$ cat src/rtl/goomba_contact_resolver.sv
// Goomba life cycle (alive/squished/gone) and Mario contact resolution: stomp vs hit, with hit cooldown.
// Optional respawn from GONE is enabled by defining GOOMBA_RESPAWN_EN.
module goomba_contact_resolver #(
    parameter int CHARACTER_WIDTH  = 42,
    parameter int CHARACTER_HEIGHT = 40,
    parameter int STOMP_MARGIN     = 12,
    parameter int SQUISH_TICKS     = 30,
    parameter int INVULN_TICKS     = 60,
    parameter int RESPAWN_TICKS    = 120
) (
    input  logic        vga_clock,
    input  logic        reset,
    input  logic        movement_tick,
    input  logic [31:0] mario_x,
    input  logic [31:0] mario_y,
    input  logic        mario_falling,
    input  logic [31:0] goomba_x,
    input  logic [31:0] goomba_y,
    output logic        goomba_visible,
    output logic        squish_active,
    output logic        stomp_pulse,
    output logic        hit_pulse,
    output logic        invulnerable,
    output logic [7:0]  stomp_count
);

    localparam int SQ_W  = $clog2(SQUISH_TICKS + 1);
    localparam int INV_W = $clog2(INVULN_TICKS + 1);

    typedef enum logic [1:0] {
        ALIVE    = 2'd0,
        SQUISHED = 2'd1,
        GONE     = 2'd2
    } life_state_t;

    life_state_t        state, state_next;
    logic [SQ_W-1:0]    sq_cnt, sq_next;
    logic [INV_W-1:0]   inv_cnt, inv_next;
    logic               invuln_next, stomp_next, hit_next;
    logic [7:0]         count_next;

    logic signed [32:0] dx, dy, abs_dx, abs_dy;
    logic signed [33:0] mario_bottom, stomp_line;
    logic               overlap, stomp_cond;

    // Signed differences are widened by one bit so no coordinate pair can overflow
    always_comb begin
        dx           = $signed({mario_x[31], mario_x}) - $signed({goomba_x[31], goomba_x});
        dy           = $signed({mario_y[31], mario_y}) - $signed({goomba_y[31], goomba_y});
        abs_dx       = dx[32] ? -dx : dx;
        abs_dy       = dy[32] ? -dy : dy;
        mario_bottom = $signed({{2{mario_y[31]}}, mario_y}) + 34'(CHARACTER_HEIGHT);
        stomp_line   = $signed({{2{goomba_y[31]}}, goomba_y}) + 34'(STOMP_MARGIN);
        overlap      = (abs_dx < 33'(CHARACTER_WIDTH)) && (abs_dy < 33'(CHARACTER_HEIGHT));
        stomp_cond   = overlap && mario_falling && (mario_bottom <= stomp_line);
    end

`ifdef GOOMBA_RESPAWN_EN
    localparam int RESP_W = $clog2(RESPAWN_TICKS + 1);
    logic [RESP_W-1:0]  gone_cnt, gone_next;
`endif

    always_comb begin
        state_next  = state;
        sq_next     = sq_cnt;
        inv_next    = inv_cnt;
        invuln_next = invulnerable;
        stomp_next  = 1'b0;
        hit_next    = 1'b0;
        count_next  = stomp_count;
`ifdef GOOMBA_RESPAWN_EN
        gone_next   = gone_cnt;
`endif
        if (movement_tick) begin
            // Cooldown ages on every tick regardless of life state
            if (invulnerable) begin
                if (inv_cnt == INV_W'(INVULN_TICKS - 1)) begin
                    invuln_next = 1'b0;
                    inv_next    = '0;
                end else begin
                    inv_next = inv_cnt + 1'b1;
                end
            end
            case (state)
                ALIVE: begin
                    if (stomp_cond) begin
                        state_next = SQUISHED;
                        stomp_next = 1'b1;
                        sq_next    = '0;
                        if (stomp_count != 8'hFF) count_next = stomp_count + 8'd1;
                    end else if (overlap && !invulnerable) begin
                        hit_next    = 1'b1;
                        invuln_next = 1'b1;
                        inv_next    = '0;
                    end
                end
                SQUISHED: begin
                    if (sq_cnt == SQ_W'(SQUISH_TICKS - 1)) begin
                        state_next = GONE;
                        sq_next    = '0;
`ifdef GOOMBA_RESPAWN_EN
                        gone_next  = '0;
`endif
                    end else begin
                        sq_next = sq_cnt + 1'b1;
                    end
                end
                GONE: begin
`ifdef GOOMBA_RESPAWN_EN
                    if (gone_cnt == RESP_W'(RESPAWN_TICKS - 1)) begin
                        state_next = ALIVE;
                        gone_next  = '0;
                    end else begin
                        gone_next = gone_cnt + 1'b1;
                    end
`else
                    state_next = GONE;
`endif
                end
                default: state_next = ALIVE;
            endcase
        end
    end

    always_ff @(posedge vga_clock or negedge reset) begin
        if (!reset) begin
            state        <= ALIVE;
            sq_cnt       <= '0;
            inv_cnt      <= '0;
            invulnerable <= 1'b0;
            stomp_pulse  <= 1'b0;
            hit_pulse    <= 1'b0;
            stomp_count  <= 8'd0;
`ifdef GOOMBA_RESPAWN_EN
            gone_cnt     <= '0;
`endif
        end else begin
            state        <= state_next;
            sq_cnt       <= sq_next;
            inv_cnt      <= inv_next;
            invulnerable <= invuln_next;
            stomp_pulse  <= stomp_next;
            hit_pulse    <= hit_next;
            stomp_count  <= count_next;
`ifdef GOOMBA_RESPAWN_EN
            gone_cnt     <= gone_next;
`endif
        end
    end

    assign goomba_visible = (state != GONE);
    assign squish_active  = (state == SQUISHED);

endmodule

$ cat config.mk
export PLATFORM = asap7
export DESIGN_NAME = goomba_contact_resolver
export DESIGN_NICKNAME = d
export VERILOG_FILES = /design/src/rtl/goomba_contact_resolver.sv
export SDC_FILE = /design/constraint.sdc
export NUM_CORES = 1
export LEC_CHECK = 0
export BUFFER_PORTS_ARGS = -buffer_cell BUFx2_ASAP7_75t_R
export CAP_MARGIN = 20
export CORE_ASPECT_RATIO = 0.7
export CORE_MARGIN = 1
export CORE_UTILIZATION = 40
export CORNER = WC
export CTS_CLUSTER_SIZE = 16
export DETAILED_ROUTE_END_ITERATION = 10
export PLACE_DENSITY = 0.58
export SYNTH_ARGS = -nofsm -noshare
export SYNTH_HDL_FRONTEND = slang
export SYNTH_SLANG_ARGS = --single-unit
$ cat constraint.sdc
# times in ps, capacitances in fF
create_clock -name vga_clock -period 930 [get_ports vga_clock]
set_input_delay 0 -clock vga_clock [delete_from_list [all_inputs] [get_ports vga_clock]]
set_output_delay 0 -clock vga_clock [all_outputs]
set_load 2 [all_outputs]
Word-level counts from Yosys, hierarchy flattened
Cells that the tools add are included.
{"block": "op_classes", "addsub": 9, "mul": 0, "div_mod_pow": 0, "n_lt_le_gt_ge": 3, "n_eq_ne": 8, "n_shift": 0, "n_mux": 25, "n_bitwise": 0, "n_reduce_logical": 10}
{"operator": "33-bit by 7-bit < comparator with 1-bit output (second input constant)", "n": 2}
{"operator": "33-bit 2-to-1 mux", "n": 2}
{"operator": "33-bit negation", "n": 2}
{"operator": "32-bit by 32-bit subtractor with 33-bit output", "n": 2}
{"operator": "32-bit by 5-bit adder with 33-bit output (second input constant)", "n": 1}
{"operator": "32-bit by 7-bit adder with 33-bit output (second input constant)", "n": 1}
{"operator": "33-bit less-or-equal comparator", "n": 1}
{"operator": "6-bit 2-to-1 mux", "n": 5}
{"operator": "1-bit 2-to-1 mux", "n": 12}
{"operator": "5-bit 2-to-1 mux", "n": 2}
{"operator": "5-bit one-hot mux with 2 select lines", "n": 1}
{"operator": "8-bit by 1-bit adder with 8-bit output (second input constant)", "n": 1}
{"operator": "8-bit inequality test (second input constant)", "n": 1}
{"operator": "6-bit by 1-bit adder with 6-bit output (second input constant)", "n": 1}
{"operator": "6-bit equality test (second input constant)", "n": 1}
{"operator": "2-bit one-hot mux with 3 select lines", "n": 1}
{"operator": "3-bit AND reduction", "n": 2}
{"operator": "5-bit by 1-bit adder with 5-bit output (second input constant)", "n": 1}
{"operator": "5-bit equality test (second input constant)", "n": 1}
{"operator": "1-bit logical AND", "n": 4}
{"operator": "2-bit 2-to-1 mux", "n": 2}
{"operator": "2-bit inequality test (second input constant)", "n": 2}
{"operator": "4-bit AND reduction", "n": 1}
{"operator": "2-bit by 1-bit equality test with 1-bit output (second input constant)", "n": 1}
{"operator": "5 further kinds", "n": 5}
{"block": "totals", "regBits": 24, "latchBits": 0, "mem_bits_rw": 0, "rom_bits": 0, "inputBits": 132, "output_inout_bits": 13, "wordCells": 62, "memories": 0}

Logic depth before layout (Yosys ltp)
Gate-level depths: netlist (run 1).
{"block": "logic_depth", "ltp_word": 10, "depth_mapped": 26, "ltp_nobuf": 23}

Least setup slack after synthesis (run 1)
Ideal clock, no wire load.
{"block": "synth_timing", "path_kind": "input port to flip-flop", "startpoint": "input mario_y[5]", "endpoint": "register stomp_count[4]", "setup_ps": 39.7, "arrival_ps": 1029.8, "required_ps": 890.3, "setup_slack_ps": -139.5, "cell_stages": 25, "n_path_buf": 2, "path_cell_list": "BUFx6f XNOR2x1 AND2x4 OA211x2 BUFx6f OA21x2 OR3x1 AO21x1 AO21x1 AOI21x1 MAJx2 FAx1 INVx1 AND2x2 NAND3x1 AND4x1 AND4x2 OAI21x1 AND5x1 AND4x1 AND4x1 AND3x2 AND4x2 AND3x2 XNOR2x1"}
{"block": "synth_between", "elab_chain_len": 8, "word_cells_on_any_way": 10, "classes_between": "add/sub: 3; order compare: 2; mux: 1; reduce/logical: 4"}
{"element": "start, declared", "line_no": "15", "text": "input logic [31:0] mario_y,"}
{"element": "32-bit by 32-bit subtractor with 33-bit output", "line_no": "49", "text": "dy = $signed({mario_y[31], mario_y}) - $signed({goomba_y[31], goomba_y});"}
{"element": "33-bit negation", "line_no": "51", "text": "abs_dy = dy[32] ? -dy : dy;"}
{"element": "33-bit 2-to-1 mux", "line_no": "51"}
{"element": "33-bit by 7-bit < comparator with 1-bit output", "line_no": "54", "text": "overlap = (abs_dx < 33'(CHARACTER_WIDTH)) && (abs_dy < 33'(CHARACTER_HEIGHT));"}
{"element": "1-bit logical AND", "line_no": "54"}
{"element": "1-bit logical AND", "line_no": "55", "text": "stomp_cond = overlap && mario_falling && (mario_bottom <= stomp_line);"}
{"element": "1-bit logical AND (*)", "line_no": "55"}
{"element": "4-bit AND reduction (no source line) (*)"}
{"element": "end signal, assigned", "line_no": "144", "text": "stomp_count <= count_next;"}
{"element": "end, declared", "line_no": "24", "text": "output logic [7:0] stomp_count"}
Every way passes the cells marked *; elsewhere a longest branch is shown, timed or not.
A chain may end at the register's enable or synchronous reset.

Worst setup path after layout (run 1)
{"block": "layout_timing", "startpoint": "input mario_y[8]", "endpoint": "register stomp_count[6]"}
Same word-level chain as after synthesis.

==> results.md, run 1 <==
* RePlAce Congestion at around 0.6
* Global-route usage over all layers at 9.833%
* First-pass GRT wire length at roughly 6700 um
* Remaining global-route overflow at 0
* Yosys reg bits at 24
* # setup viols final at 14
* Largest net degree at the start of global routing at 25
* Initial Utilization at about two fifths
* Worst min path class: input pin to flip-flop
* H-tree depth at 1
* Antenna-violating nets left at 0
* Area of the mapped netlist at 164.2 um2
* Post-synth top area cell: XNOR2x2
* DIE AREA at 496.9 um2
* Hold WS at between 3 and 4 ps
* Ports at 145
* DR vias/cell at approximately 7.3
* Worst Path Max Fanout at 7
* Site row count at between 60 and 70
* Die Y at 18.95 um
* Root buf cell: BUFx8
* Average size of a mapped cell at around 0.11 um2
* Via count at between 15k and 20k
* Max-slew headroom at 49.48%
* Dpl hpwl at between 3000 and 4000 um
* Status: complete, but fails checks
* Final Hold Viols at 0
* Share of cells above drive strength 1 at 57.69%
* Failing checks: negative setup slack
* MaxCap Viol Count at 0
* Routed Wire Length at 4165 um
* P_leak at between 2000 and 2500 nW
* Synth area leaders: XNOR2x2 (15%), AND2x2 (8.2%), AO21x1 (7.2%)
* Clock Sinks at 24
* Unrepaired setup endpoints after global routing: true
* Setup tns final at -351.3 ps
* Setup slack after layout at -35.13 ps
* Post-Synthesis Cells at between 1k and 1.5k
* PD cells at 1286 nW/um2
* Synth Warn # at 1
* First-pass detailed-route iteration total at 4
* Nets at 2164
* Number of diodes at 0
* Synth top cells by count: AND2x2 (154), XNOR2x2 (154), AO21x1 (136)
* Post-synth top area share at between 15 and 20%
* Clk pin slew, worst setup/hold paths at 25 ps
* Clock latency on the worst-skew pair at 65 ps
* Final Critical Period at 965.1 ps
* Crit path DAT at 997 ps
* Worst Setup Path Type: input pin to flip-flop
* Register area share after synthesis at 5.539%
* Initial DRC Count at 290
* Asr flop ratio synth at 100.0%
* Max VDD drop at around 0.48 mV
* Max-slew violation count at 0
* Total clock buffers created by CTS at 3
* Clock Skew at 2.583 ps
* Port-buffer cells at 144
* Commonest register cell after synthesis: DFFASRHQNx1
* Transition time at the pin with the least slew margin at 161.7 ps
* Area Growth Syn to Fin at 28.68%
* Wire per inst at 1.935 um
* DR DRC count at 0
* Die span in x at 26.22 um
* Number of global-route vias before repair at 14.40k
* Post-synth cell types at 53
* CP Data Required Time at 962 ps
* Tcrit/Tclk final at 103.8%
* Maximum buffer depth of the clock tree at 2
* Worst setup SP type: input pin
* CP Capture Type: flip-flop
* Fmax at ~1000 MHz
* CTS tree: done
* Area of the core at 405.0 um2
sequential cells by signal, indices dropped and copies added, names as in the netlist:
name,count
state,2
stomp_count,8
inv_cnt,6
invulnerable,1
stomp_pulse,1
hit_pulse,1
sq_cnt,5
metal layers:
layer / share of wire [%] / track usage (%) / wire, um / vias to the layer above
M7: 0 / 0 / 0 / -
M6: 0 / 0 / 0 / 0
M5: 2.0 / 1.168 / 83 / 0
M4: 7.5 / 1.515 / 314 / 102
M3: 44 / 18.47 / 1844 / 708
M2: 46 / 26.64 / 1922 / 8569
M1: - / - / - / 6435
timing repair:
action / CTS / global route
endpoints found under the hold margin: 24 / 0
setup buffers: 9 / 9
hold buffers: 2 / 0
setup endpoints to repair: 22 / 22
gates resized for setup: 33 / 29
pin swaps: 37 / 39
cell families after synthesis:
| family | synth area share (%) |
|---|---|
| AO/OA/AOI/OAI | 31.79 |
| XOR/XNOR | 18.22 |
| adder cells (fa/ha/maj) | 3.089 |
| buffers and inverters | 6.090 |
| flip-flops | 5.539 |
| other | 0.02663 |
| AND/OR/NAND/NOR | 35.25 |
report_power, final:
group,switching (mW),internal [mW]
clock,0.00735,0.0114
combinational,0.107,0.128
sequential,0.0000000000000125,0.0157
total,0.114,0.155
final cells by class:
type / instances / area [um2]
well taps: 124 / 3.616
multi-input cells: 1252 / 145.7
repair buffers: 583 / 44.91
tie cells: 24 / 1.050
fillers: 2300 / 193.6
clock buffers: 4 / 0.6998
flip-flops and latches: 24 / 9.098
inverters: 141 / 6.328
critical path: stages:
cell and delay [ps]:
BUFx3 23, XNOR2x2 48, AND4x1 52, AND2x2 37, OA21x2 36, OR3x1 35
AO21x1 40, AO21x1 34, AOI21x1 21, MAJx2 45, FAx1 52, BUFx3 50
BUFx6f 27, OA21x2 30, OR2x2 25, AO32x1 37, AND4x1 44, AND5x1 55
AND4x1 52, AND4x1 51, AND3x4 42, AND4x2 69, AND3x1 51, XNOR2x1 34
through the flow:
stage	worst slack, ps	util, %	power (mW)	area [um2]	instances
after detailed placement	-160.3	51.17	0.2491	207.2	2128
after CTS	-47.17	51.81	0.2708	209.8	2143
after global placement	-143.1	51.17	0.2478	207.2	2128
final	-35.13	52.19	0.2718	211.4	2152
after global routing	-65.07	52.19	0.2839	211.4	2152
after floorplan	-126.9	-	0.1845	165.6	1487
path summary, 6_finish.rpt:
| kind | startpoint | end | slack, ps | cells after the start |
|---|---|---|---|---|
| setup reg to reg | stomp_count[2]$_DFFE_PN0P_ | stomp_count[3]$_DFFE_PN0P_ | 448 | 8 |
| min in group asynchronous | reset | hit_pulse$_DFF_PN0_ | 5 | 3 |
| hold reg to reg | stomp_count[5]$_DFFE_PN0P_ | stomp_count[5]$_DFFE_PN0P_ | 92 | 1 |
| setup / recovery | mario_y[8] | stomp_count[6]$_DFFE_PN0P_ | -35 | 24 |
| hold / removal | movement_tick | hit_pulse$_DFF_PN0_ | 4 | 2 |
| max in group asynchronous | reset | stomp_count[4]$_DFFE_PN0P_ | 887 | 3 |
cell usage in the layout (no fill, tap or decap), drive strengths merged, types with 34 or more instances in the layout:
cell type / netlist / routed
OA211: 44 / 44
OR3: 41 / 41
NAND2: 71 / 71
AO21: 136 / 136
BUF: 46 / 587
NOR2: 39 / 39
AND3: 110 / 110
OA21: 43 / 43
OR2: 50 / 50
INV: 141 / 141
AND2: 156 / 156
MAJ: 34 / 34
AND4: 56 / 56
XNOR2: 159 / 159
No activity file was read; power rests on OpenSTA's default activity.
==> run 2: changes to the inputs <==
Settings changed: CELL_PAD_IN_SITES_DETAIL_PLACEMENT set to 0, CELL_PAD_IN_SITES_GLOBAL_PLACEMENT set to 1, CORE_ASPECT_RATIO 0.7 to 0.9, PLACE_DENSITY 0.58 to 0.72.
==> results.md, run 2 (synthesis gave the netlist of run 1 again) <==
* Worst min path class: input pin to asynchronous set/reset pin
* Clock latency on the worst-skew pair at 64 ps (about the same)
* Worst Path Max Fanout at 5 (-2)
* Max reg flops at 8 (unchanged)
* Worst setup SP type: input pin
* Antenna-violating nets left at 0 (unchanged)
* Status: complete, but fails checks
* First-pass GRT wire length at 6579 um (-1.5%)
* Routed Wire Length at 4081 um (-2.0%)
* Share of cells above drive strength 1 at 56.76% (-0.93 points)
* Max VDD drop at 1.029 mV (+120%)
* Crit path DAT at 995 ps (-2 ps)
* Wire per inst at 1.923 um (-0.63%)
* Initial DRC Count at 364 (+26%)
* Final Critical Period at 963.1 ps (-2.052 ps)
* Total clock buffers created by CTS at 3 (unchanged)
* Largest regs: stomp_count (8), inv_cnt (6), sq_cnt (5)
* CP Capture Type: flip-flop
* Fin util at 51.51% (-0.68 points)
* # setup viols final at 18 (+4)
* Root buf cell: BUFx8
* Ports at 145 (unchanged)
* WL M2 at 1689 um (-12%)
* P_leak at 2361 nW (-3.7%)
* Transition time at the pin with the least slew margin at 158.9 ps (-2.774 ps)
* Setup slack after layout at -33.08 ps (+2.052 ps)
* Clk pin slew, worst setup/hold paths at 24 ps (about the same)
* Fmax at 1038 MHz (+0.21%)
* WL M4 at 321 um (+2.2%)
* CP Data Required Time at 961 ps (about the same)
* Die Y at 21.22 um (+12%)
* Finished Layout Cells at 2122 (-1.4%)
* Remaining global-route overflow at 0 (unchanged)
* Dpl cells at 2108 (-0.94%)
* DR DRC count at 0 (unchanged)
* Failing checks: negative setup slack
* Tcrit/Tclk final at 103.6% (-0.22 points)
* Pwr Total at 263.2 uW (-3.2%)
* Largest net degree at the start of global routing at 25 (unchanged)
* Initial Utilization at 40.74% (+0.18 points)
* Maximum buffer depth of the clock tree at 2 (unchanged)
* Number of diodes at 0 (unchanged)
* DIE AREA at 495.7 um2 (-0.24%)
* Largest register by flop count: stomp_count
* CTS tree: done
* DR vias/cell at 7.280 (-0.93%)
* Design Area, Final at 207.7 um2 (-1.7%)
* Area Growth Syn to Fin at 26.44%
* Commonest non-fill, non-tap cells in the layout: BUFx2 (495), XNOR2x2 (154), AND2x2 (152), AO21x1 (136), INVx1 (129)
* Max-slew violation count at 0 (unchanged)
* Unrepaired setup endpoints after global routing: true
* Max-slew headroom at 50.35% (+0.87 points)
* Via count at 15.45k (-2.3%)
* Clock Skew at 2.928 ps (+0.3446 ps)
* Dpl hpwl at 3621 um (-2.1%)
* Area of the core at 403.1 um2 (-0.45%)
* Site row count at 70 (+13%)
* MaxCap Viol Count at 0 (unchanged)
* M3 wire length at 1969 um (+6.8%)
* Most common cell after layout, fill and taps aside: BUFx2
* Die span in x at 23.36 um (-11%)
* PD cells at 1268 nW/um2 (-1.4%)
* Number of global-route vias before repair at 14.35k (-0.37%)
* First-pass detailed-route iteration total at 4 (unchanged)
* Final Hold Viols at 0 (unchanged)
* Global-route usage over all layers at 9.691% (-0.14 points)
* Hold WS at 5.688 ps (+1.958 ps)
* Worst Setup Path Type: input pin to flip-flop
* Port-buffer cells at 144 (unchanged)
* Clock Sinks at 24 (unchanged)
* H-tree depth at 1 (unchanged)
* RePlAce Congestion at 0.5895 (-1.6%)
* Nets at 2119 (-2.1%)
* Placed Area at 205.0 um2 (-1.1%)
## run 2: cell types whose count changed in the layout (fill, tap and decap cells not counted), sizes merged
cell / change
BUF: -46
## run 2: repair_timing
action	4_1_cts	5_1_grt
setup buffers	5	4
resized for setup	24	15
setup endpoints to repair	21	21
hold buffers	2	0
hold endpoints to repair	24	0
pin swaps	25	11
## run 2: final timing paths
check	endpoint	slack [ps]	from	depth (start not counted)
worst max register to register	stomp_count[1]$_DFFE_PN0P_	459	stomp_count[0]$_DFFE_PN0P_	8
worst min register to register	stomp_count[5]$_DFFE_PN0P_	90	stomp_count[5]$_DFFE_PN0P_	1
worst min-delay path	stomp_count[0]$_DFFE_PN0P_	6	reset	3
max in group asynchronous	sq_cnt[3]$_DFFE_PN0P_	889	reset	3
worst max-delay path	stomp_count[6]$_DFFE_PN0P_	-33	goomba_y[4]	24
min in group vga_clock	hit_pulse$_DFF_PN0_	6	movement_tick	2
## run 2: metal layers
layer  vias up  part of all wire, %  global-route usage (%)
M1        6343                    -                       -
M3         664                   48                   19.66
M7           -                    0                       0
M5           0                  2.5                   1.393
M4          96                  7.9                   1.708
M6           0                    0                       0
M2        8346                   41                   24.02
## run 2: cell type report
class / instances / area, um2
tie cells: 24 / 1.050
inverters: 141 / 6.401
well taps: 140 / 4.082
repair buffers: 538 / 40.63
clock buffers: 3 / 0.5249
flip-flops and latches: 24 / 9.098
fillers: 2358 / 195.5
multi-input cells: 1252 / 145.9
## run 2: where the power goes
part | total (mW) | internal (mW) | switching (mW)
clock | 0.0155 | 0.00862 | 0.00692
sequential | 0.0158 | 0.0157 | 0.0000000000000124
combinational | 0.232 | 0.124 | 0.105
## run 2: worst max-delay path: stages
cell	delay [ps]
BUFx2	28
XNOR2x2	59
AND2x4	31
OA211x2	54
OA21x2	42
OR3x1	56
AO21x1	42
AO21x1	37
AOI21x1	21
MAJx2	40
FAx1	32
BUFx3	46
OR2x2	37
AO21x1	32
AND4x1	28
AND4x2	29
OAI21x1	17
AND5x1	63
AND4x1	50
AND4x1	49
AND3x4	45
AND4x2	66
AND3x1	49
XNOR2x1	34
## run 2: through the flow
stage          worst slack, ps  TNS, ps
2_1_floorplan           -126.9    -1900
3_3_place_gp            -128.9    -2374
3_5_place_dp            -140.9    -2646
4_1_cts                 -34.02   -345.0
5_1_grt                 -60.51   -900.5
6_report                -33.08   -383.6
==> run 3: changes to the inputs <==
Settings changed: CORE_UTILIZATION 40 to 43, PLACE_DENSITY 0.72 to 0.77.
==> results.md, run 3 (synthesis gave the netlist of run 1 again) <==
* Number of global-route vias before repair at 14.47k (+0.84%)
* CP Capture Type: flip-flop
* # setup viols final at 7 (-11)
* Finished Layout Cells at 2126 (+0.19%)
* Largest stage delay, worst path at 66 ps (about the same)
* Worst path slowest cell: FAx1
* PD cells at 1252 nW/um2 (-1.2%)
* Final Hold Viols at 0 (unchanged)
* Port-buffer cells at 144 (unchanged)
* Critical path's most frequent cell: AO21x1
* DR DRC count at 0 (unchanged)
* Area Growth Syn to Fin at 26.28%
* First-pass detailed-route iteration total at 4 (unchanged)
* Transition time at the pin with the least slew margin at 159.9 ps (+0.9927 ps)
* Worst Path Max Fanout at 6 (+1)
* Dpl hpwl at 3517 um (-2.9%)
* Maximum buffer depth of the clock tree at 2 (unchanged)
* Initial Utilization at 43.48% (+2.7 points)
* Largest register by flop count: stomp_count
* Global-route usage over all layers at 9.959% (+0.27 points)
* MaxCap Viol Count at 0 (unchanged)
* Reg-to-reg endpoint: stomp_count[1]$_DFFE_PN0P_
* Initial DRC Count at 299 (-18%)
* Clock Sinks at 24 (unchanged)
* DR vias/cell at 7.230 (-0.69%)
* Switching Fraction at 43.16% (+0.58 points)
* Largest regs: stomp_count (8), inv_cnt (6), sq_cnt (5)
* Most common cell after layout, fill and taps aside: BUFx2
* Largest net degree at the start of global routing at 25 (unchanged)
* Max-slew violation count at 0 (unchanged)
* Hold WS at 9.976 ps (+4.287 ps)
* Via count at 15.37k (-0.50%)
* Failing checks: negative setup slack
* Dpl cells at 2106 (-0.095%)
* Placed Area at 204.9 um2 (about the same)
* Clk pin slew, worst setup/hold paths at 39 ps (+15 ps)
* Critical path, cell by cell: BUFx12f > INVx3 > OA211x2 > AO21x1 > AO221x1 > AO21x1 > AO221x1 > AO21x1 > MAJx2 > MAJx2 > FAx1 > BUFx3 > AND2x4 > XNOR2x2 > NOR2x1 > OA21x2 > AOI21x1 > AND5x1 > AND4x1 > AND4x1 > AND3x4 > AND4x2 > AND3x1 > XNOR2x1
* Wire per inst at 1.843 um (-4.2%)
* Reg2reg setup slack at 461 ps (+2 ps)
* CP Buf/Inv Count at 3 (+1)
* Worst Setup Path Type: input pin to flip-flop
* DIE AREA at 464.2 um2 (-6.4%)
* Worst min path class: input pin to asynchronous set/reset pin
* P_leak at 2353 nW (-0.36%)
* Routed Wire Length at 3918 um (-4.0%)
* Clock latency on the worst-skew pair at 77 ps (+12 ps)
* Share of cells above drive strength 1 at 56.78% (about the same)
* Site row count at 68 (-2.9%)
* Ports at 145 (unchanged)
* R2R depth at 8 (unchanged)
* Worst setup SP type: input pin
* R2r startpoint: stomp_count[0]$_DFFE_PN0P_
* CP Data Required Time at 976 ps (+15 ps)
* Max-slew headroom at 50.04% (-0.31 points)
* Largest delay share family, worst path: simple AND/OR/NAND/NOR gates
* Register share of total power at 6.0% (about the same)
* Net Switching at 112.1 uW (about the same)
* Final Critical Period at 945.9 ps (-17.15 ps)
* Fmax at 1057 MHz (+1.8%)
* Nets at 2126 (+0.33%)
* Logic pwr share at 89.3% (+1.2 points)
* Clock power frac at 4.7% (-1.2 points)
* Max VDD drop at 0.7239 mV (-30%)
* P_int at 145.3 uW (-2.3%)
* First-pass GRT wire length at 6442 um (-2.1%)
* Area of the core at 377.7 um2 (-6.3%)
* Setup slack after layout at -15.93 ps (+17.15 ps)
* Root buf cell: BUFx4
* Max reg flops at 8 (unchanged)
* Antenna-violating nets left at 0 (unchanged)
* Unrepaired setup endpoints after global routing: true
* Number of diodes at 0 (unchanged)
* Tcrit/Tclk final at 101.7% (-1.8 points)
* Total clock buffers created by CTS at 3 (unchanged)
* Die Y at 20.54 um (-3.2%)
* Crit path DAT at 992 ps (-3 ps)
* RePlAce Congestion at 0.5859 (-0.61%)
* Remaining global-route overflow at 0 (unchanged)
* Status: complete, but fails checks
* Die span in x at 22.60 um (-3.2%)
* Setup tns final at -68.98 ps (+314.6 ps)
* Clock Skew at 4.603 ps (+1.675 ps)
* Commonest non-fill, non-tap cells in the layout: BUFx2 (497), XNOR2x2 (154), AND2x2 (152), AO21x1 (136), INVx1 (130)
* H-tree depth at 1 (unchanged)
* CTS tree: done
* Design Area, Final at 207.4 um2 (-0.13%)
-- run 3: changes by cell type in the layout (fill, tap and decap cells not counted), sizes merged --
cell,previous run,this run
INV,141,142
BUF,541,548
-- run 3: layout make-up --
type | instances | area [um2]
sequential | 24 | 9.098
inverter | 141 | 6.357
timing repair buffer | 545 | 41.01
fill | 2205 | 170.3
clock inverter | 1 | 0.07290
multi-input combinational | 1252 | 145.5
tap | 136 | 3.966
tie | 24 | 1.050
clock buffer | 3 | 0.3062
-- run 3: metal layers --
layer,GRT usage (%),wire [um],vias up
M5,1.510,95,0
M4,0.7955,246,100
M6,0,0,0
M3,21.03,1952,622
M1,-,-,6359
M7,0,0,-
M2,24.46,1623,8290
-- run 3: power by group through the flow --
stage / logic [mW] / clock network (mW) / registers, mW
2_1_floorplan: 0.168 / 0 / 0.0162
3_3_place_gp: 0.227 / 0 / 0.0162
3_5_place_dp: 0.229 / 0 / 0.0162
4_1_cts: 0.231 / 0.0125 / 0.0157
5_1_grt: 0.243 / 0.0131 / 0.0157
6_report: 0.232 / 0.0122 / 0.0157
-- run 3: worst register-to-register path, stage delays in order, from the launching register on --
cell and delay [ps]:
DFFASRHQNx1 117, OR3x1 58, OR2x2 41, OR3x1 54, OR3x1 49, AND4x2 41
AND3x4 43, BUFx2 30, NOR2x1 14
-- run 3: what timing repair did --
item / CTS / global route
setup endpoints to repair: 20 / 19
hold endpoints to repair: 28 / 0
hold buffers: 4 / 0
resized for setup: 28 / 11
pin swaps: 24 / 9
setup buffers: 8 / 4
-- run 3: per-stage QoR --
stage / utilization (%) / power [mW] / setup slack, ps
floorplan: - / 0.1845 / -126.9
global placement: 54.24 / 0.2434 / -129.3
detailed placement: 54.24 / 0.2450 / -138.3
CTS: 54.76 / 0.2594 / -19.35
global route: 54.91 / 0.2716 / -37.21
finish: 54.91 / 0.2598 / -15.93
-- run 3: worst max path at each step --
| stage | slack [ps] | endpoint | cells after the start | startpoint |
|---|---|---|---|---|
| 6_report | -16 | stomp_count[6]$_DFFE_PN0P_ | 24 | goomba_x[9] |
| 5_1_grt | -37 | stomp_count[6]$_DFFE_PN0P_ | 24 | goomba_x[9] |
| 4_1_cts | -19 | stomp_count[6]$_DFFE_PN0P_ | 24 | goomba_x[9] |
| 3_5_place_dp | -138 | inv_cnt[1]$_DFFE_PN0P_ | 25 | goomba_x[9] |
| 3_3_place_gp | -129 | stomp_count[6]$_DFFE_PN0P_ | 24 | goomba_x[9] |
| 2_1_floorplan | -127 | stomp_count[6]$_DFFE_PN0P_ | 23 | mario_y[5] |
